[config.mk]
export PLATFORM = asap7
export DESIGN_NAME = vga_sync_gen_flat
export DESIGN_NICKNAME = d
export VERILOG_FILES = /design/src/rtl/vga_sync_gen_pkg.sv /design/src/rtl/vga_sync_gen_if.sv /design/src/rtl/vga_sync_gen_axis_counter.sv /design/src/rtl/vga_sync_gen.sv /design/src/flat_wrapper.sv
export SDC_FILE = /design/constraint.sdc
export NUM_CORES = 1
export LEC_CHECK = 0
export BUFFER_PORTS_ARGS = -buffer_cell BUFx2_ASAP7_75t_R
export CELL_PAD_IN_SITES_DETAIL_PLACEMENT = 0
export CELL_PAD_IN_SITES_GLOBAL_PLACEMENT = 1
export CORE_ASPECT_RATIO = 0.75
export CORE_MARGIN = 1
export CORE_UTILIZATION = 43
export CORNER = TC
export DETAILED_ROUTE_END_ITERATION = 16
export PLACE_DENSITY = 0.8
export SLEW_MARGIN = 40
export SYNTH_ARGS = -nofsm -noshare
export SYNTH_HDL_FRONTEND = slang
export SYNTH_SLANG_ARGS = --single-unit
[constraint.sdc]
# times in ps, capacitances in fF
create_clock -name Clock -period 290 [get_ports Clock]
set_clock_uncertainty 10 [all_clocks]
set_input_delay 43.5 -clock Clock [delete_from_list [all_inputs] [get_ports Clock]]
set_output_delay 43.5 -clock Clock [all_outputs]
set_load 2 [all_outputs]
[src/rtl/vga_sync_gen_pkg.sv]
// vga_timing_pkg: default 640x480@60 raster timing and the phase type shared by
// the sync generator and anything that wants to decode or debug raster position.
package vga_timing_pkg;

  localparam int unsigned H_VISIBLE = 640;
  localparam int unsigned H_FRONT   = 16;
  localparam int unsigned H_SYNC    = 96;
  localparam int unsigned H_BACK    = 48;
  localparam int unsigned H_TOTAL   = H_VISIBLE + H_FRONT + H_SYNC + H_BACK;

  localparam int unsigned V_VISIBLE = 480;
  localparam int unsigned V_FRONT   = 10;
  localparam int unsigned V_SYNC    = 2;
  localparam int unsigned V_BACK    = 33;
  localparam int unsigned V_TOTAL   = V_VISIBLE + V_FRONT + V_SYNC + V_BACK;

  typedef enum logic [1:0] {
    PH_VISIBLE,
    PH_FRONT,
    PH_SYNC,
    PH_BACK
  } vga_phase_t;

endpackage

[src/rtl/vga_sync_gen_if.sv]
// vga_sync_gen_if: raster timing bundle between the sync generator and the
// pixel/colour stage.
//   PixelEn     pixel-clock enable strobe (driven by the consumer side / clock gen)
//   HCount      current pixel column
//   VCount      current line
//   HSync       horizontal sync, active low
//   VSync       vertical sync, active low
//   Video_On    high inside the visible area
//   LineEnd     high on the last column of a line
//   FrameStart  high at column 0 of line 0
// master: the timing generator. slave: the consumer.
interface vga_sync_gen_if #(
  parameter int unsigned CW = 10
);

  logic          PixelEn;
  logic [CW-1:0] HCount;
  logic [CW-1:0] VCount;
  logic          HSync;
  logic          VSync;
  logic          Video_On;
  logic          LineEnd;
  logic          FrameStart;

  modport master (
    input  PixelEn,
    output HCount, VCount, HSync, VSync, Video_On, LineEnd, FrameStart
  );

  modport slave (
    output PixelEn,
    input  HCount, VCount, HSync, VSync, Video_On, LineEnd, FrameStart
  );

endinterface

[src/rtl/vga_sync_gen_axis_counter.sv]
// vga_axis_counter: mod-N up counter for one raster axis.
//   clk_i    clock, state updates on posedge
//   clear_i  synchronous active-high clear, wins over en_i
//   en_i     advance by one when high
//   count_o  current count, 0..N-1
//   wrap_o   high while count_o == N-1 (the next enabled edge wraps to 0)
module vga_axis_counter #(
  parameter int unsigned CW = 10,
  parameter int unsigned N  = 800
) (
  input  logic          clk_i,
  input  logic          clear_i,
  input  logic          en_i,
  output logic [CW-1:0] count_o,
  output logic          wrap_o
);

  localparam logic [CW-1:0] Last = CW'(N - 1);

  logic [CW-1:0] count_q, count_d;

  always_comb begin
    count_d = count_q;
    if (en_i) begin
      count_d = (count_q == Last) ? '0 : count_q + 1'b1;
    end
  end

  always_ff @(posedge clk_i) begin
    if (clear_i) begin
      count_q <= '0;
    end else begin
      count_q <= count_d;
    end
  end

  assign count_o = count_q;
  assign wrap_o  = (count_q == Last);

endmodule

[src/rtl/vga_sync_gen.sv]
// vga_sync_gen: VGA raster timing generator. Two mod-N axis counters plus a pure
// decode of sync, blanking and line/frame markers from the counts.
//   Clock  system clock, posedge
//   Clear  synchronous active-high reset, priority over PixelEn
//   bus    vga_sync_gen_if.master: PixelEn in; HCount, VCount, HSync, VSync,
//          Video_On, LineEnd, FrameStart out
// Build option VGA_REG_OUT_EN: all outputs registered on PixelEn edges (one tick
// behind the counters, mutually aligned). Undefined: outputs are zero-latency decode.
module vga_sync_gen #(
  parameter int unsigned CW        = 10,
  parameter int unsigned H_VISIBLE = vga_timing_pkg::H_VISIBLE,
  parameter int unsigned H_FRONT   = vga_timing_pkg::H_FRONT,
  parameter int unsigned H_SYNC    = vga_timing_pkg::H_SYNC,
  parameter int unsigned H_BACK    = vga_timing_pkg::H_BACK,
  parameter int unsigned V_VISIBLE = vga_timing_pkg::V_VISIBLE,
  parameter int unsigned V_FRONT   = vga_timing_pkg::V_FRONT,
  parameter int unsigned V_SYNC    = vga_timing_pkg::V_SYNC,
  parameter int unsigned V_BACK    = vga_timing_pkg::V_BACK
) (
  input logic             Clock,
  input logic             Clear,
  vga_sync_gen_if.master  bus
);

  import vga_timing_pkg::*;

  localparam int unsigned HTotal = H_VISIBLE + H_FRONT + H_SYNC + H_BACK;
  localparam int unsigned VTotal = V_VISIBLE + V_FRONT + V_SYNC + V_BACK;

  if ((64'd1 << CW) < 64'(HTotal)) begin : g_bad_h
    $error("vga_sync_gen: CW too narrow for horizontal total");
  end
  if ((64'd1 << CW) < 64'(VTotal)) begin : g_bad_v
    $error("vga_sync_gen: CW too narrow for vertical total");
  end

  // Phase boundaries: first count of each non-visible phase.
  localparam logic [CW-1:0] HFront = CW'(H_VISIBLE);
  localparam logic [CW-1:0] HSyncS = CW'(H_VISIBLE + H_FRONT);
  localparam logic [CW-1:0] HBack  = CW'(H_VISIBLE + H_FRONT + H_SYNC);
  localparam logic [CW-1:0] HLast  = CW'(HTotal - 1);
  localparam logic [CW-1:0] VFront = CW'(V_VISIBLE);
  localparam logic [CW-1:0] VSyncS = CW'(V_VISIBLE + V_FRONT);
  localparam logic [CW-1:0] VBack  = CW'(V_VISIBLE + V_FRONT + V_SYNC);

  logic [CW-1:0] h_count, v_count;
  logic          h_wrap, v_wrap;

  vga_axis_counter #(.CW(CW), .N(HTotal)) u_h_cnt (
    .clk_i   (Clock),
    .clear_i (Clear),
    .en_i    (bus.PixelEn),
    .count_o (h_count),
    .wrap_o  (h_wrap)
  );

  // Vertical advances on the same edge the horizontal counter wraps.
  vga_axis_counter #(.CW(CW), .N(VTotal)) u_v_cnt (
    .clk_i   (Clock),
    .clear_i (Clear),
    .en_i    (bus.PixelEn & h_wrap),
    .count_o (v_count),
    .wrap_o  (v_wrap)
  );

  vga_phase_t h_phase, v_phase;

  always_comb begin
    if (h_count < HFront)      h_phase = PH_VISIBLE;
    else if (h_count < HSyncS) h_phase = PH_FRONT;
    else if (h_count < HBack)  h_phase = PH_SYNC;
    else                       h_phase = PH_BACK;

    if (v_count < VFront)      v_phase = PH_VISIBLE;
    else if (v_count < VSyncS) v_phase = PH_FRONT;
    else if (v_count < VBack)  v_phase = PH_SYNC;
    else                       v_phase = PH_BACK;
  end

  logic hsync_c, vsync_c, video_on_c, line_end_c, frame_start_c;

  always_comb begin
    hsync_c       = (h_phase != PH_SYNC);
    vsync_c       = (v_phase != PH_SYNC);
    video_on_c    = (h_phase == PH_VISIBLE) && (v_phase == PH_VISIBLE);
    line_end_c    = (h_count == HLast);
    frame_start_c = (h_count == '0) && (v_count == '0);
  end

`ifdef VGA_REG_OUT_EN
  logic [CW-1:0] h_count_q, v_count_q;
  logic          hsync_q, vsync_q, video_on_q, line_end_q, frame_start_q;

  // Reset values equal the decode of (0,0), so both builds start identically.
  always_ff @(posedge Clock) begin
    if (Clear) begin
      h_count_q     <= '0;
      v_count_q     <= '0;
      hsync_q       <= 1'b1;
      vsync_q       <= 1'b1;
      video_on_q    <= 1'b1;
      line_end_q    <= 1'b0;
      frame_start_q <= 1'b1;
    end else if (bus.PixelEn) begin
      h_count_q     <= h_count;
      v_count_q     <= v_count;
      hsync_q       <= hsync_c;
      vsync_q       <= vsync_c;
      video_on_q    <= video_on_c;
      line_end_q    <= line_end_c;
      frame_start_q <= frame_start_c;
    end
  end

  assign bus.HCount     = h_count_q;
  assign bus.VCount     = v_count_q;
  assign bus.HSync      = hsync_q;
  assign bus.VSync      = vsync_q;
  assign bus.Video_On   = video_on_q;
  assign bus.LineEnd    = line_end_q;
  assign bus.FrameStart = frame_start_q;
`else
  assign bus.HCount     = h_count;
  assign bus.VCount     = v_count;
  assign bus.HSync      = hsync_c;
  assign bus.VSync      = vsync_c;
  assign bus.Video_On   = video_on_c;
  assign bus.LineEnd    = line_end_c;
  assign bus.FrameStart = frame_start_c;
`endif

  // Vertical wrap marker is implied by FrameStart; kept for debug probing only.
  logic unused_v_wrap;
  assign unused_v_wrap = v_wrap;

endmodule

[src/flat_wrapper.sv]
// flat-port wrapper written by rule: the top's interface ports become plain ports
module vga_sync_gen_flat import vga_timing_pkg::*;
#(
  parameter int unsigned CW        = 10,
  parameter int unsigned H_VISIBLE = vga_timing_pkg::H_VISIBLE,
  parameter int unsigned H_FRONT   = vga_timing_pkg::H_FRONT,
  parameter int unsigned H_SYNC    = vga_timing_pkg::H_SYNC,
  parameter int unsigned H_BACK    = vga_timing_pkg::H_BACK,
  parameter int unsigned V_VISIBLE = vga_timing_pkg::V_VISIBLE,
  parameter int unsigned V_FRONT   = vga_timing_pkg::V_FRONT,
  parameter int unsigned V_SYNC    = vga_timing_pkg::V_SYNC,
  parameter int unsigned V_BACK    = vga_timing_pkg::V_BACK
)
  (Clock, Clear, bus_PixelEn, bus_HCount, bus_VCount, bus_HSync, bus_VSync, bus_Video_On, bus_LineEnd, bus_FrameStart);
  vga_sync_gen_if #(.CW(CW)) bus_i ();
  input logic Clock;
  input logic Clear;
  input wire logic [$bits(bus_i.PixelEn)-1:0] bus_PixelEn;
  output wire logic [$bits(bus_i.HCount)-1:0] bus_HCount;
  output wire logic [$bits(bus_i.VCount)-1:0] bus_VCount;
  output wire logic [$bits(bus_i.HSync)-1:0] bus_HSync;
  output wire logic [$bits(bus_i.VSync)-1:0] bus_VSync;
  output wire logic [$bits(bus_i.Video_On)-1:0] bus_Video_On;
  output wire logic [$bits(bus_i.LineEnd)-1:0] bus_LineEnd;
  output wire logic [$bits(bus_i.FrameStart)-1:0] bus_FrameStart;
  assign bus_i.PixelEn = bus_PixelEn;
  assign bus_HCount = bus_i.HCount;
  assign bus_VCount = bus_i.VCount;
  assign bus_HSync = bus_i.HSync;
  assign bus_VSync = bus_i.VSync;
  assign bus_Video_On = bus_i.Video_On;
  assign bus_LineEnd = bus_i.LineEnd;
  assign bus_FrameStart = bus_i.FrameStart;
  vga_sync_gen #(.CW(CW), .H_VISIBLE(H_VISIBLE), .H_FRONT(H_FRONT), .H_SYNC(H_SYNC), .H_BACK(H_BACK), .V_VISIBLE(V_VISIBLE), .V_FRONT(V_FRONT), .V_SYNC(V_SYNC), .V_BACK(V_BACK)) u_core (.Clock(Clock), .Clear(Clear), .bus(bus_i));
endmodule
# Word level (Yosys, flattened, before mapping)
# Index checks and enable logic that the tools add are counted.
[word_totals]
ff_bits = 20
input_bits = 3
out_inout_bits = 25
[op_classes]
add_sub_neg = 2
order_cmp = 6
eq_ne = 4
n_mux = 8
n_bitwise = 1
n_reduce_logical = 6
[ops]
columns = ["cell", "n"]
rows = [
  ["10-bit < comparator, second input constant", 3],
  ["10-bit by 9-bit < comparator with 1-bit output, second input constant", 3],
  ["10-bit by 1-bit adder with 10-bit output, second input constant", 2],
  ["10-bit equality test, second input constant", 2],
  ["10-bit logical NOT", 2],
  ["10-bit 2-to-1 mux", 2],
  ["2-bit 2-to-1 mux", 4],
  ["2-bit logical NOT", 2],
  ["2-bit inequality test, second input constant", 2],
  ["1-bit logical AND", 2],
  ["1-bit 2-to-1 mux", 2],
  ["1-bit AND", 1],
]

# Depth between registers and ports, before layout
# Gate-level depths: netlist of run 1.
[logic_depth]
word_depth = 6
ltp_mapped = 6
ltp_nobuf = 4

# Cells and area by module
# From an unflattened synthesis of run 1, not the netlist that was laid out.
[hier_totals]
cells_unflattened = 141
hier_area_um2 = 17.073
[by_module_without_submodules]
columns = ["module", "n_inst", "cells_each", "area_per_inst_um2", "seq_area_each_um2"]
rows = [
  ["vga_axis_counter (u_core.u_h_cnt)", 1, 63, 7.669, 2.916],
  ["vga_axis_counter (u_core.u_v_cnt)", 1, 54, 6.984, 2.916],
  ["vga_sync_gen", 1, 24, 2.420, 0.000],
]

# Worst setup path before layout of run 1
# OpenSTA, ideal clock, no wires.
[synth_path]
kind = "reg2reg"
start = "register u_core.u_h_cnt.count_q[3] (netlist: u_core.u_h_cnt.count_o[3])"
end = "register u_core.u_v_cnt.count_q[6] (netlist: u_core.u_v_cnt.count_o[6])"
setup_ps = 6.8
t_arrival_ps = 248.2
required_time_ps = 273.2
setup_slack_ps = 25.1
path_stages_with_launch = 6
period_less_slack_ps = 264.9
cell_sequence = "DFFHQNx1 OR3x1 OR4x1 BUFx6f OR5x1 OA211x2"
[synth_via]
elab_chain_len = 2
[synth_rtl]
columns = ["element", "line", "source"]
rows = [
  ["start, declared", "vga_sync_gen_axis_counter.sv:20", "logic [CW-1:0] count_q, count_d;"],
  ["start signal, assigned", "vga_sync_gen_axis_counter.sv:33", "count_q <= count_d;"],
  ["10-bit equality test", "vga_sync_gen_axis_counter.sv:38", "assign wrap_o = (count_q == Last);"],
  ["1-bit AND", "vga_sync_gen.sv:61", ".en_i (bus.PixelEn & h_wrap),"],
  ["end signal, assigned", "vga_sync_gen_axis_counter.sv:33", ""],
  ["end, declared", "vga_sync_gen_axis_counter.sv:20", ""],
]
# No other way between the ends.
# A chain may end at the register's enable or synchronous reset.

# Worst setup path after layout of run 1
[layout_path]
start = "register u_core.u_h_cnt.count_q[1] (netlist: u_core.u_h_cnt.count_o[1])"
end = "output bus_FrameStart"
[layout_via]
elab_chain_len = 2
[layout_rtl]
columns = ["element", "line", "source"]
rows = [
  ["10-bit logical NOT", "vga_sync_gen.sv:87", "frame_start_c = (h_count == '0) && (v_count == '0);"],
  ["1-bit logical AND", "vga_sync_gen.sv:87", ""],
  ["end, declared", "flat_wrapper.sv:25", "output wire logic [$bits(bus_i.FrameStart)-1:0] bus_FrameStart;"],
]
# No other way between the ends.

==> tab_implementation.tex, run 1 <==
\begin{tabular}{lr}
\hline
Metric & Value \\
\hline
\multicolumn{2}{l}{\textbf{Outcome}} \\
Result of the run & complete, but fails checks \\
Failing checks & negative setup slack \\
\multicolumn{2}{l}{\textbf{Clocking}} \\
Clock H-tree levels & 1 \\
CTS tree & done \\
Clock sinks & 20 \\
Number of hold buffers added after CTS & 0 \\
Post-CTS clock slew at the launch and capture registers of the worst setup and hold paths & 38 ps \\
Root Buffer & BUFx2 \\
Num CTS Buffers & 3 \\
Max Root-Sink Buffers & 2 \\
Clock insertion delay at the later pin of the skew report & 48 ps \\
\multicolumn{2}{l}{\textbf{Routing}} \\
Sum of routed wire length over all layers & 413 um \\
Initial DRC count & 17 \\
DRC violation count after routing & 0 \\
Via-to-Cell Ratio & 6.652 \\
Post-DRT Antenna Nets & 0 \\
Wire length per cell after detailed routing & 1.773 um \\
DR pass1 iterations & 3 \\
Total number of vias & 1550 \\
\multicolumn{2}{l}{\textbf{Final layout}} \\
Fraction of final layout cells sized beyond drive strength 1 & 44.04\% \\
\# nets final & 197 \\
Relative area change from synthesis to final layout & 24.94\% \\
Count of inserted antenna diode cells & 0 \\
\multicolumn{2}{l}{\textbf{Place}} \\
RD Place Congestion & 0.5006 \\
Input/output buffers & 27 \\
Post-DP HPWL & 312.9 um \\
Pre-CTS setup slack & 22.45 ps \\
\multicolumn{2}{l}{\textbf{Die}} \\
Core outline area & 40.82 um\^{}2 \\
Die area & 73.98 um\^{}2 \\
Standard-cell row count & 20 \\
Initial standard-cell utilization of the core & 45.68\% \\
Chip Height & 7.703 um \\
Top-Level Pins & 28 \\
Floorplan die width & 9.604 um \\
\multicolumn{2}{l}{\textbf{Worst setup path}} \\
Crit-path leading delay family & simple AND/OR/NAND/NOR gates \\
WS Path Type & reg -> out \\
Required time worst endpoint & 237 ps \\
Worst Path Arrival & 264 ps \\
Crit path top cell by count & AND4x1 \\
Cell breakdown of the critical path & AND4x2, AND4x1, AND3x1, AND4x1, BUFx3 \\
Buffers and inverters on the worst path & 1 \\
Nature of the critical path endpoint & output pin \\
Largest stage delay on the critical path & 72 ps \\
CP max FO & 5 \\
Kind of start point of the critical path & register \\
Cell at the slowest stage of the critical path & DFFHQNx1 \\
\multicolumn{2}{l}{\textbf{Global routing}} \\
Maximum number of pins on one net before global-route repair & 15 \\
Aggregate global routing overflow & 0 \\
Global-route wire length before repair & 655 um \\
All-Layer GR Usage & 7.055\% \\
Vias in the first global route & 1403 \\
\multicolumn{2}{l}{\textbf{Hold path}} \\
Worst min path class & in -> reg \\
\multicolumn{2}{l}{\textbf{Synth}} \\
Number of warnings reported in the yosys synthesis log & 1 \\
Syn nets & 154 \\
Register area share after synthesis & 31.27\% \\
Cell count after synthesis & 151 \\
Post-synthesis average cell area & 0.1235 um\^{}2 \\
Mapped Area & 18.65 um\^{}2 \\
Post-synth cell types & 30 \\
Total of flip-flops plus latches after synthesis & 20 \\
\multicolumn{2}{l}{\textbf{Timing}} \\
Maximum operating frequency & 3148 MHz \\
Post-route setup TNS & -52.85 ps \\
Worst Max-Slew Pin Slew & 87.57 ps \\
Worst slew margin & 72.63\% \\
Clock period minus final worst setup slack & 317.7 ps \\
Count of final setup violators & 3 \\
Setup repair after global routing missed its margin & yes \\
Post-route worst setup slack & -27.65 ps \\
Endpoints failing hold & 0 \\
Post-route clock period utilization & 109.5\% \\
Max-slew violation count & 0 \\
\multicolumn{2}{l}{\textbf{Pwr}} \\
Power per standard cell area & 7198 mW/mm\^{}2 \\
Leakage power summed over all cells & 24.16 nW \\
Max rail drop VDD & 2.046 mV \\
\multicolumn{2}{l}{\textbf{Run}} \\
Max-cap violations & 0 \\
\hline
\end{tabular}
==> path summary, 6_finish.rpt <==
check / from / to / slack, ps / cells past startpoint
worst max-delay path: u_core.u_h_cnt.count_o[1] / bus_FrameStart / -28 / 5
worst min-delay path: Clear / u_core.u_v_cnt.count_o[7] / 17 / 3
worst max register to register: u_core.u_h_cnt.count_o[1] / u_core.u_v_cnt.count_o[0] / 11 / 6
worst min register to register: u_core.u_v_cnt.count_o[0] / u_core.u_v_cnt.count_o[0] / 72 / 2
==> tightest hold or removal path: cells and delay by family <==
family                 cells  cell delay [ps]
AO/OA/AOI/OAI              1               19
buffers and inverters      1               20
AND/OR/NAND/NOR            1               11
==> synthesized netlist by cell type <==
cell type   n  area, um^2
AND4x2      1      0.1166
OR3x1       9      0.7873
INVx4       1     0.08748
NOR2x1      6      0.5249
OR4x2       1      0.1166
BUFx6f      3      0.4374
OAI21x1     5      0.5832
OR4x1       7      0.7144
NOR3x1      5      0.8019
INVx2       2      0.1166
OR2x2       2      0.1750
XNOR2x2     3      0.4811
OA31x2      3      0.6561
AO21x1      5      0.4374
AO32x1      1      0.1166
AOI21x1     2      0.2333
AO31x2      1      0.2333
AND3x1      8      0.6998
NAND2x1     2      0.1750
AND4x1      7      0.7144
AND5x1      8      0.9331
BUFx2       6      0.4374
AND2x2      4      0.3499
INVx1      21      0.9185
OA211x2     5      0.5832
BUFx3       4      0.3499
OA21x2      4      0.4082
DFFHQNx1   20       5.832
NAND3x1     1      0.1604
OR5x1       4      0.4666
==> layer usage <==
metal	wire, um	vias up	global-route usage, %	share of wire [%]
M3	178	98	12.64	43
M1	-	627	-	-
M6	0	0	0	0
M2	173	806	17.07	42
M5	15	0	1.957	3.6
M7	0	-	0	0
M4	45	19	2.968	11
==> flip-flops by register name, summed over array words and instances (netlist names) <==
signal and cells:
u_core.u_v_cnt.count_o 10, u_core.u_h_cnt.count_o 10
==> metrics by stage <==
step                      util (%)  hold slack, ps  cells  power [W]  instance area, um^2
final                        57.07           16.84    233  0.0001677                23.30
after global routing         57.07           15.54    233  0.0001723                23.30
after CTS                    55.75           14.85    229  0.0001672                22.76
after detailed placement     52.93           67.81    217  0.0001283                21.61
after global placement       52.93           66.92    217  0.0001282                21.61
after floorplan                  -           46.71    151  0.0001189                18.65
==> area by class of cell <==
cell class	instances	area (um^2)
fill	228	17.53
multi-input combinational	94	10.64
sequential	20	5.847
timing repair buffer	51	4.214
tap	40	1.166
inverter	24	1.137
clock buffer	3	0.2187
clock inverter	1	0.07290
==> where the power goes <==
| group | internal (W) | leakage [nW] | switching [W] |
|---|---|---|---|
| registers | 0.0000860 | 4.46 | 0.00000386 |
| logic | 0.0000198 | 19.4 | 0.0000184 |
| clock network | 0.0000122 | 0.281 | 0.0000275 |
| total | 0.000118 | 24.2 | 0.0000497 |
==> cells in the final DEF (no fill, tap or decap), types with 6 or more instances in the layout <==
master    count
AND3x1        8
AND4x1        7
AND5x1        7
BUFx2        28
BUFx3        24
DFFHQNx1     19
INVx1        20
NOR2x1        6
OR3x1         9
OR4x1         7
==> kinds of logic (layout without fill, tap and decap cells) <==
family                 Yosys count  count (layout)  synth area share, %
XOR/XNOR                         3               3                2.580
buffers and inverters           37              79                12.59
flip-flops                      20              20                31.27
AND/OR/NAND/NOR                 65              65                36.12
AO/OA/AOI/OAI                   26              26                17.44
==> timing repair <==
| action | in CTS | in global routing |
|---|---|---|
| pin swaps | 6 | 2 |
| setup buffers | 8 | 4 |
| gates resized for setup | 3 | 2 |
| endpoints found under the setup margin | 4 | 9 |
Note: power is estimated with default switching activity, not from simulation.
==> inputs of run 2 (changes only) <==
--- a/constraint.sdc
+++ b/constraint.sdc
@@ -3,4 +3,4 @@
 set_clock_uncertainty 10 [all_clocks]
 set_input_delay 43.5 -clock Clock [delete_from_list [all_inputs] [get_ports Clock]]
 set_output_delay 43.5 -clock Clock [all_outputs]
-set_load 2 [all_outputs]
+set_load 10 [all_outputs]
==> run 2 against run 1 <==
The flow still finishes with violations (negative setup slack). Register-to-register slack gained 7 ps. Count of clock-buffer cells in the layout is the same. Power grew 12%. Combinational power grew 52%. Sequential share of layout area shrank 0.87 points. Global-route usage shrank 0.058 points. Sequential power shrank 0.6%. Flip-flop and latch count is the same. Design area grew 4.4%. Critical path type unchanged. Critical endpoint unchanged. Largest cell class unchanged. Largest power group unchanged. Highest routed layer unchanged.
==> tab_implementation.tex, run 2 (synthesized netlist as in run 1, its figures left out) <==
\begin{tabular}{lr}
\hline
Metric & Value \\
\hline
\multicolumn{2}{l}{\textbf{Hold path}} \\
Worst min path class & in -> reg \\
\multicolumn{2}{l}{\textbf{Outcome}} \\
Failing checks & negative setup slack \\
Result of the run & complete, but fails checks \\
\multicolumn{2}{l}{\textbf{Die}} \\
Initial standard-cell utilization of the core & 45.68\% (unchanged) \\
Top-Level Pins & 28 (unchanged) \\
Chip Height & 7.703 um (unchanged) \\
Die area & 73.98 um\^{}2 (unchanged) \\
Core outline area & 40.82 um\^{}2 (unchanged) \\
Floorplan die width & 9.604 um (unchanged) \\
Standard-cell row count & 20 (unchanged) \\
\multicolumn{2}{l}{\textbf{Final layout}} \\
Most frequent standard cell in the layout excluding fill and tap cells & BUFx3 \\
Commonest non-fill, non-tap cells in the layout & BUFx3 (33), BUFx2 (26), INVx1 (17) \\
Count of inserted antenna diode cells & 0 (unchanged) \\
Reg area & 5.890 um\^{}2 (+0.75\%) \\
Multi-input gate area in the final layout & 10.64 um\^{}2 (unchanged) \\
Relative area change from synthesis to final layout & 30.41\% \\
Fraction of final layout cells sized beyond drive strength 1 & 49.50\% (+5.5 points) \\
Design Area, Final & 24.32 um\^{}2 (+4.4\%) \\
Fillers & 219 (-3.9\%) \\
\# nets final & 206 (+4.6\%) \\
\multicolumn{2}{l}{\textbf{Routing}} \\
Via-to-Cell Ratio & 6.917 (+4.0\%) \\
Initial DRC count & 13 (-4) \\
Sum of routed wire length over all layers & 424 um (+2.7\%) \\
DRC violation count after routing & 0 (unchanged) \\
DR pass1 iterations & 3 (unchanged) \\
Wire length per cell after detailed routing & 1.752 um (-1.2\%) \\
Post-DRT Antenna Nets & 0 (unchanged) \\
Total number of vias & 1674 (+8.0\%) \\
\multicolumn{2}{l}{\textbf{Timing}} \\
Worst slew margin & 72.85\% (+0.22 points) \\
Count of final setup violators & 3 (unchanged) \\
Hold Worst Slack & 16.97 ps (+0.1276 ps) \\
Clock period minus final worst setup slack & 318.2 ps (+0.5440 ps) \\
Endpoints failing hold & 0 (unchanged) \\
Post-route clock period utilization & 109.7\% (+0.19 points) \\
Maximum operating frequency & 3143 MHz (-0.17\%) \\
Setup repair after global routing missed its margin & yes \\
Max-slew violation count & 0 (unchanged) \\
Post-route worst setup slack & -28.20 ps (-0.5440 ps) \\
Worst Max-Slew Pin Slew & 86.88 ps (-0.6918 ps) \\
\multicolumn{2}{l}{\textbf{Place}} \\
Post-DP HPWL & 301.8 um (-3.5\%) \\
Input/output buffers & 27 (unchanged) \\
Placement-stage cell area & 21.74 um\^{}2 (+0.61\%) \\
RD Place Congestion & 0.5081 (+1.5\%) \\
\multicolumn{2}{l}{\textbf{Worst setup path}} \\
Worst Path Arrival & 265 ps (about the same) \\
CP max FO & 3 (-2) \\
Kind of start point of the critical path & register \\
WS Path Type & reg -> out \\
Nature of the critical path endpoint & output pin \\
Required time worst endpoint & 237 ps (about the same) \\
\multicolumn{2}{l}{\textbf{Pwr}} \\
Power per standard cell area & 7725 mW/mm\^{}2 (+7.3\%) \\
Switching share of total power & 35.87\% (+6.2 points) \\
Internal & 0.0001205 W (+2.1\%) \\
Part of the power in the clock network & 21.6\% (-2.1 points) \\
Fraction of power consumed by sequential logic & 47.5\% (-6.1 points) \\
Leakage power summed over all cells & 26.77 nW (+11\%) \\
Max rail drop VDD & 2.880 mV (+41\%) \\
Total Power & 0.0001879 W (+12\%) \\
Proportion of power drawn by combinational gates & 30.9\% (+8.1 points) \\
Switching power summed over all nets & 0.00006738 W (+36\%) \\
\multicolumn{2}{l}{\textbf{Global routing}} \\
All-Layer GR Usage & 6.997\% (-0.058 points) \\
Aggregate global routing overflow & 0 (unchanged) \\
Maximum number of pins on one net before global-route repair & 14 (-1) \\
Global-route wire length before repair & 657 um (+0.31\%) \\
Vias in the first global route & 1442 (+2.8\%) \\
\multicolumn{2}{l}{\textbf{Run}} \\
Max-cap violations & 0 (unchanged) \\
\multicolumn{2}{l}{\textbf{Clocking}} \\
Clock H-tree levels & 1 (unchanged) \\
Max Root-Sink Buffers & 2 (unchanged) \\
Root Buffer & BUFx2 \\
Number of hold buffers added after CTS & 0 (unchanged) \\
Clock insertion delay at the later pin of the skew report & 49 ps (about the same) \\
CTS tree & done \\
Post-CTS clock slew at the launch and capture registers of the worst setup and hold paths & 39 ps (+2 ps) \\
Num CTS Buffers & 3 (unchanged) \\
Clock sinks & 20 (unchanged) \\
\hline
\end{tabular}
-- run 2: cell types whose count changed in the layout (fill, tap and decap cells not counted), sizes merged --
cell / before / now
BUF: 54 / 63
-- run 2: per-stage QoR --
step | setup TNS, ps | utilization [%] | setup WS (ps) | cells
finish | -34.09 | 59.57 | -28.20 | 242
CTS | -35.04 | 57.43 | -28.13 | 234
global route | -59.04 | 59.57 | -35.62 | 242
detailed placement | 0 | 53.25 | 20.67 | 218
floorplan | 0 | - | 0.4397 | 151
global placement | 0 | 53.25 | 20.45 | 218
-- run 2: final timing paths --
check	cells after the start	slack [ps]	end	startpoint
worst max-delay path	5	-28	bus_FrameStart	u_core.u_h_cnt.count_o[3]
worst max register to register	6	18	u_core.u_v_cnt.count_o[0]	u_core.u_h_cnt.count_o[3]
worst min register to register	2	71	u_core.u_v_cnt.count_o[0]	u_core.u_v_cnt.count_o[0]
worst min-delay path	3	17	u_core.u_v_cnt.count_o[7]	Clear
-- run 2: critical path: stages, from the launching register on --
cell and delay [ps]:
DFFHQNx1 65, AND4x2 38, AND4x1 31, AND3x1 25, AND4x1 31, BUFx6f 24
-- run 2: what timing repair did --
action | CTS | global route
setup buffers | 12 | 8
setup endpoints to repair | 4 | 6
pin swaps | 6 | 5
resized for setup | 17 | 1
hold endpoints to repair | 0 | 0
-- run 2: power by group through the flow --
stage	Sequential [W]	Combinational [W]	Clock (W)
after floorplan	0.0000908	0.0000446	0
after global placement	0.0000940	0.0000515	0
after detailed placement	0.0000939	0.0000516	0
after CTS	0.0000898	0.0000565	0.0000403
after global routing	0.0000896	0.0000595	0.0000432
final	0.0000893	0.0000581	0.0000405
-- run 2: area by class of cell --
| class | instances | share of cell area [%] |
|---|---|---|
| clock buffer | 3 | 0.8993 |
| clock inverter | 1 | 0.2998 |
| inverter | 24 | 4.856 |
| multi-input combinational | 94 | 43.77 |
| sequential | 20 | 24.22 |
| tap | 40 | 4.796 |
| timing repair buffer | 60 | 21.16 |
-- run 2: per-layer routing --
metal / GRT usage [%] / routed length [um]
M2: 17.20 / 175
M3: 12.64 / 195
M4: 2.854 / 43
M5: 1.601 / 9
M6: 0 / 0
M7: 0 / 0
==> inputs of run 3 (changes only) <==
--- a/config.mk
+++ b/config.mk
@@ -5,12 +5,13 @@
 export SDC_FILE = /design/constraint.sdc
 export NUM_CORES = 1
 export LEC_CHECK = 0
+export ABC_AREA = 1
 export BUFFER_PORTS_ARGS = -buffer_cell BUFx2_ASAP7_75t_R
 export CELL_PAD_IN_SITES_DETAIL_PLACEMENT = 0
 export CELL_PAD_IN_SITES_GLOBAL_PLACEMENT = 1
 export CORE_ASPECT_RATIO = 0.75
 export CORE_MARGIN = 1
-export CORE_UTILIZATION = 43
+export CORE_UTILIZATION = 44
 export CORNER = TC
 export DETAILED_ROUTE_END_ITERATION = 16
 export PLACE_DENSITY = 0.8
==> run 3 against run 2 <==
The run now ends clean. Area after synthesis rose by 18%. Via count up 1.7%. Worst hold slack better by 4.2 ps. Synthesized cell count rose by 21%. Largest power group unchanged. Highest routed layer unchanged.
==> tab_implementation.tex, run 3 <==
\begin{tabular}{lr}
\hline
Metric & Value \\
\hline
\multicolumn{2}{l}{\textbf{Outcome}} \\
Result of the run & completed \\
\multicolumn{2}{l}{\textbf{Synth}} \\
Cell count after synthesis & 182 (+21\%) \\
Share of the synthesized area in the top cell type & 26.44\% (-4.8 points) \\
Dominant synthesized flop cell & DFFHQNx1 \\
Register area share after synthesis & 26.44\% (-4.8 points) \\
Synth cell count leaders & INVx1 (28), DFFHQNx1 (20), NAND2x1 (20) \\
Cell type contributing the most total cell area after synthesis & DFFHQNx1 \\
Mapped Area & 22.06 um\^{}2 (+18\%) \\
Main area contributors after synthesis & DFFHQNx1 (26\%), AOI21x1 (9.0\%), NAND2x1 (7.9\%), NOR2x1 (6.3\%), OAI21x1 (6.3\%) \\
Total of flip-flops plus latches after synthesis & 20 (unchanged) \\
Most used standard cell by instance count after synthesis & INVx1 \\
Post-synth cell types & 33 (+10\%) \\
Number of warnings reported in the yosys synthesis log & 1 (unchanged) \\
Post-synthesis average cell area & 0.1212 um\^{}2 (-1.9\%) \\
Syn nets & 185 (+20\%) \\
Fraction of registers with async set/reset & 0\% (unchanged) \\
\multicolumn{2}{l}{\textbf{Clocking}} \\
Num CTS Buffers & 3 (unchanged) \\
Clock insertion delay at the later pin of the skew report & 46 ps (-3 ps) \\
CTS tree & done \\
Clock H-tree levels & 1 (unchanged) \\
Post-CTS clock slew at the launch and capture registers of the worst setup and hold paths & 34 ps (-5 ps) \\
Number of hold buffers added after CTS & 0 (unchanged) \\
Root Buffer & BUFx2 \\
Clock sinks & 20 (unchanged) \\
Max Root-Sink Buffers & 2 (unchanged) \\
\multicolumn{2}{l}{\textbf{Worst setup path}} \\
Beginning of the critical path & u\_core.u\_v\_cnt.count\_o[5] \\
Required time worst endpoint & 237 ps (about the same) \\
Kind of start point of the critical path & register \\
Nature of the critical path endpoint & output pin \\
WS Path Type & reg -> out \\
Worst r2r src & u\_core.u\_h\_cnt.count\_o[5] \\
CP max FO & 4 (+1) \\
Worst Path Arrival & 236 ps (-29 ps) \\
\multicolumn{2}{l}{\textbf{Pwr}} \\
Switching power summed over all nets & 0.00003696 W (-45\%) \\
Switching share of total power & 27.33\% (-8.5 points) \\
Leakage power summed over all cells & 29.65 nW (+11\%) \\
Fraction of power consumed by sequential logic & 61.2\% (+14 points) \\
Internal & 0.00009825 W (-18\%) \\
Max rail drop VDD & 2.245 mV (-22\%) \\
Power per standard cell area & 4918 mW/mm\^{}2 (-36\%) \\
Part of the power in the clock network & 25.8\% (+4.2 points) \\
Proportion of power drawn by combinational gates & 13.0\% (-18 points) \\
\multicolumn{2}{l}{\textbf{Timing}} \\
Post-route worst setup slack & 0.6380 ps (+28.84 ps) \\
Endpoints failing hold & 0 (unchanged) \\
Worst Max-Slew Pin Slew & 86.14 ps (-0.7433 ps) \\
Clock period minus final worst setup slack & 289.4 ps (-28.84 ps) \\
Hold Worst Slack & 21.20 ps (+4.226 ps) \\
Post-route clock period utilization & 99.78\% (-9.9 points) \\
Maximum operating frequency & 3456 MHz (+10\%) \\
Count of final setup violators & 0 (-3) \\
Setup repair after global routing missed its margin & yes \\
Max-slew violation count & 0 (unchanged) \\
Worst slew margin & 73.08\% (+0.23 points) \\
\multicolumn{2}{l}{\textbf{Die}} \\
Floorplan die width & 10.18 um (+6.0\%) \\
Initial standard-cell utilization of the core & 45.85\% (+0.17 points) \\
Chip Height & 8.132 um (+5.6\%) \\
Die area & 82.75 um\^{}2 (+12\%) \\
Core outline area & 48.11 um\^{}2 (+18\%) \\
Top-Level Pins & 28 (unchanged) \\
Standard-cell row count & 22 (+10\%) \\
\multicolumn{2}{l}{\textbf{Routing}} \\
Post-DRT Antenna Nets & 0 (unchanged) \\
M3 wire length & 200 um (+2.6\%) \\
Wire length per cell after detailed routing & 1.567 um (-11\%) \\
Sum of routed wire length over all layers & 431 um (+1.7\%) \\
Initial DRC count & 34 (+21) \\
DR pass1 iterations & 3 (unchanged) \\
Via-to-Cell Ratio & 6.189 (-11\%) \\
Total number of vias & 1702 (+1.7\%) \\
Total routed wire length on the M2 layer & 174 um (-0.57\%) \\
M4 wire length & 40 um (-7.0\%) \\
DRC violation count after routing & 0 (unchanged) \\
\multicolumn{2}{l}{\textbf{Place}} \\
Post-DP HPWL & 329.6 um (+9.2\%) \\
Pre-CTS setup slack & 33.38 ps (+12.71 ps) \\
Input/output buffers & 27 (unchanged) \\
RD Place Congestion & 0.5315 (+4.6\%) \\
\multicolumn{2}{l}{\textbf{Run}} \\
Max-cap violations & 0 (unchanged) \\
\multicolumn{2}{l}{\textbf{Final layout}} \\
Relative area change from synthesis to final layout & 24.65\% \\
Most frequent standard cell in the layout excluding fill and tap cells & INVx1 \\
Commonest non-fill, non-tap cells in the layout & INVx1 (28), BUFx2 (26), BUFx3 (25) \\
\# nets final & 236 (+15\%) \\
Fillers & 255 (+16\%) \\
Fraction of final layout cells sized beyond drive strength 1 & 39.83\% (-9.7 points) \\
Count of inserted antenna diode cells & 0 (unchanged) \\
\multicolumn{2}{l}{\textbf{Global routing}} \\
Maximum number of pins on one net before global-route repair & 13 (-1) \\
Global-route wire length before repair & 699 um (+6.4\%) \\
Aggregate global routing overflow & 0 (unchanged) \\
Vias in the first global route & 1549 (+7.4\%) \\
All-Layer GR Usage & 6.601\% (-0.40 points) \\
\multicolumn{2}{l}{\textbf{Hold path}} \\
Worst min path class & in -> reg \\
Hold path startpoint & Clear \\
\hline
\end{tabular}
[run 3: changes by cell type after synthesis, moves of 5 or more]
cell     delta
NAND2x1    +18
AOI21x1    +15
NOR2x1     +10
AND5x1      -7
INVx1       +7
OAI21x1     +7
NOR2x2      +5
OA211x2     -5
OR4x1       -5
[run 3: kinds of logic (layout without fill, tap and decap cells)]
family,count (synthesis),count (layout),synth area share (%)
xor gates and xnor gates,3,3,2.181
AOI/OAI and AO/OA,34,34,18.18
and+or+nand+nor,84,84,41.18
buffers and inverters,41,90,12.03
DFF,20,20,26.44
[run 3: metrics by stage]
stage / util (%) / std cells / cell area (um^2) / TNS, ps / total power, W
final: 57.15 / 275 / 27.50 / 0 / 0.0001352
after global routing: 57.15 / 275 / 27.50 / -9.742 / 0.0001391
after CTS: 54.06 / 262 / 26.01 / -5.051 / 0.0001364
after detailed placement: 51.09 / 248 / 24.58 / 0 / 0.0001023
after global placement: 51.09 / 248 / 24.58 / 0 / 0.0001023
after floorplan: - / 182 / 22.06 / 0 / 0.0001001
[run 3: routing by layer]
| layer | part of all wire, % | up-vias | GRT usage [%] |
|---|---|---|---|
| M7 | 0 | - | 0 |
| M1 | - | 678 | - |
| M2 | 40 | 904 | 16.45 |
| M3 | 46 | 101 | 11.74 |
| M5 | 3.5 | 0 | 2.008 |
| M4 | 9.3 | 19 | 2.172 |
| M6 | 0 | 0 | 0 |
[run 3: path summary, 6_finish.rpt]
kind	to	slack [ps]	cells after the start
max reg2reg	u_core.u_v_cnt.count_o[8]	41	9
min reg2reg	u_core.u_v_cnt.count_o[1]	68	3
max	bus_FrameStart	0.6	4
min	u_core.u_v_cnt.count_o[0]	21	2
[run 3: timing repair]
item,CTS,global route
resized for setup,9,11
setup endpoints to repair,5,5
setup buffers,11,13
pin swaps,3,3
[run 3: worst max-delay path, cell delays in order, from the launching register on]
cell and delay [ps]:
DFFHQNx1 71, AND4x1 40, AND2x2 21, AND4x1 31, BUFx6f 25
[run 3: cell type report]
cell class	instances	area, um^2	share of cell area [%]
multi-input cells	121	13.69	49.79
flip-flops and latches	20	5.905	21.47
repair buffers	54	4.739	17.23
inverters	33	1.662	6.045
well taps	44	1.283	4.666
clock buffers	3	0.2187	0.7953
[run 3: power groups by stage]
stage	clock (W)	sequential, W	combinational [W]
global route	0.0000380	0.0000828	0.0000183
global placement	0	0.0000867	0.0000156
detailed placement	0	0.0000867	0.0000156
finish	0.0000349	0.0000828	0.0000176
CTS	0.0000359	0.0000827	0.0000177
floorplan	0	0.0000864	0.0000137
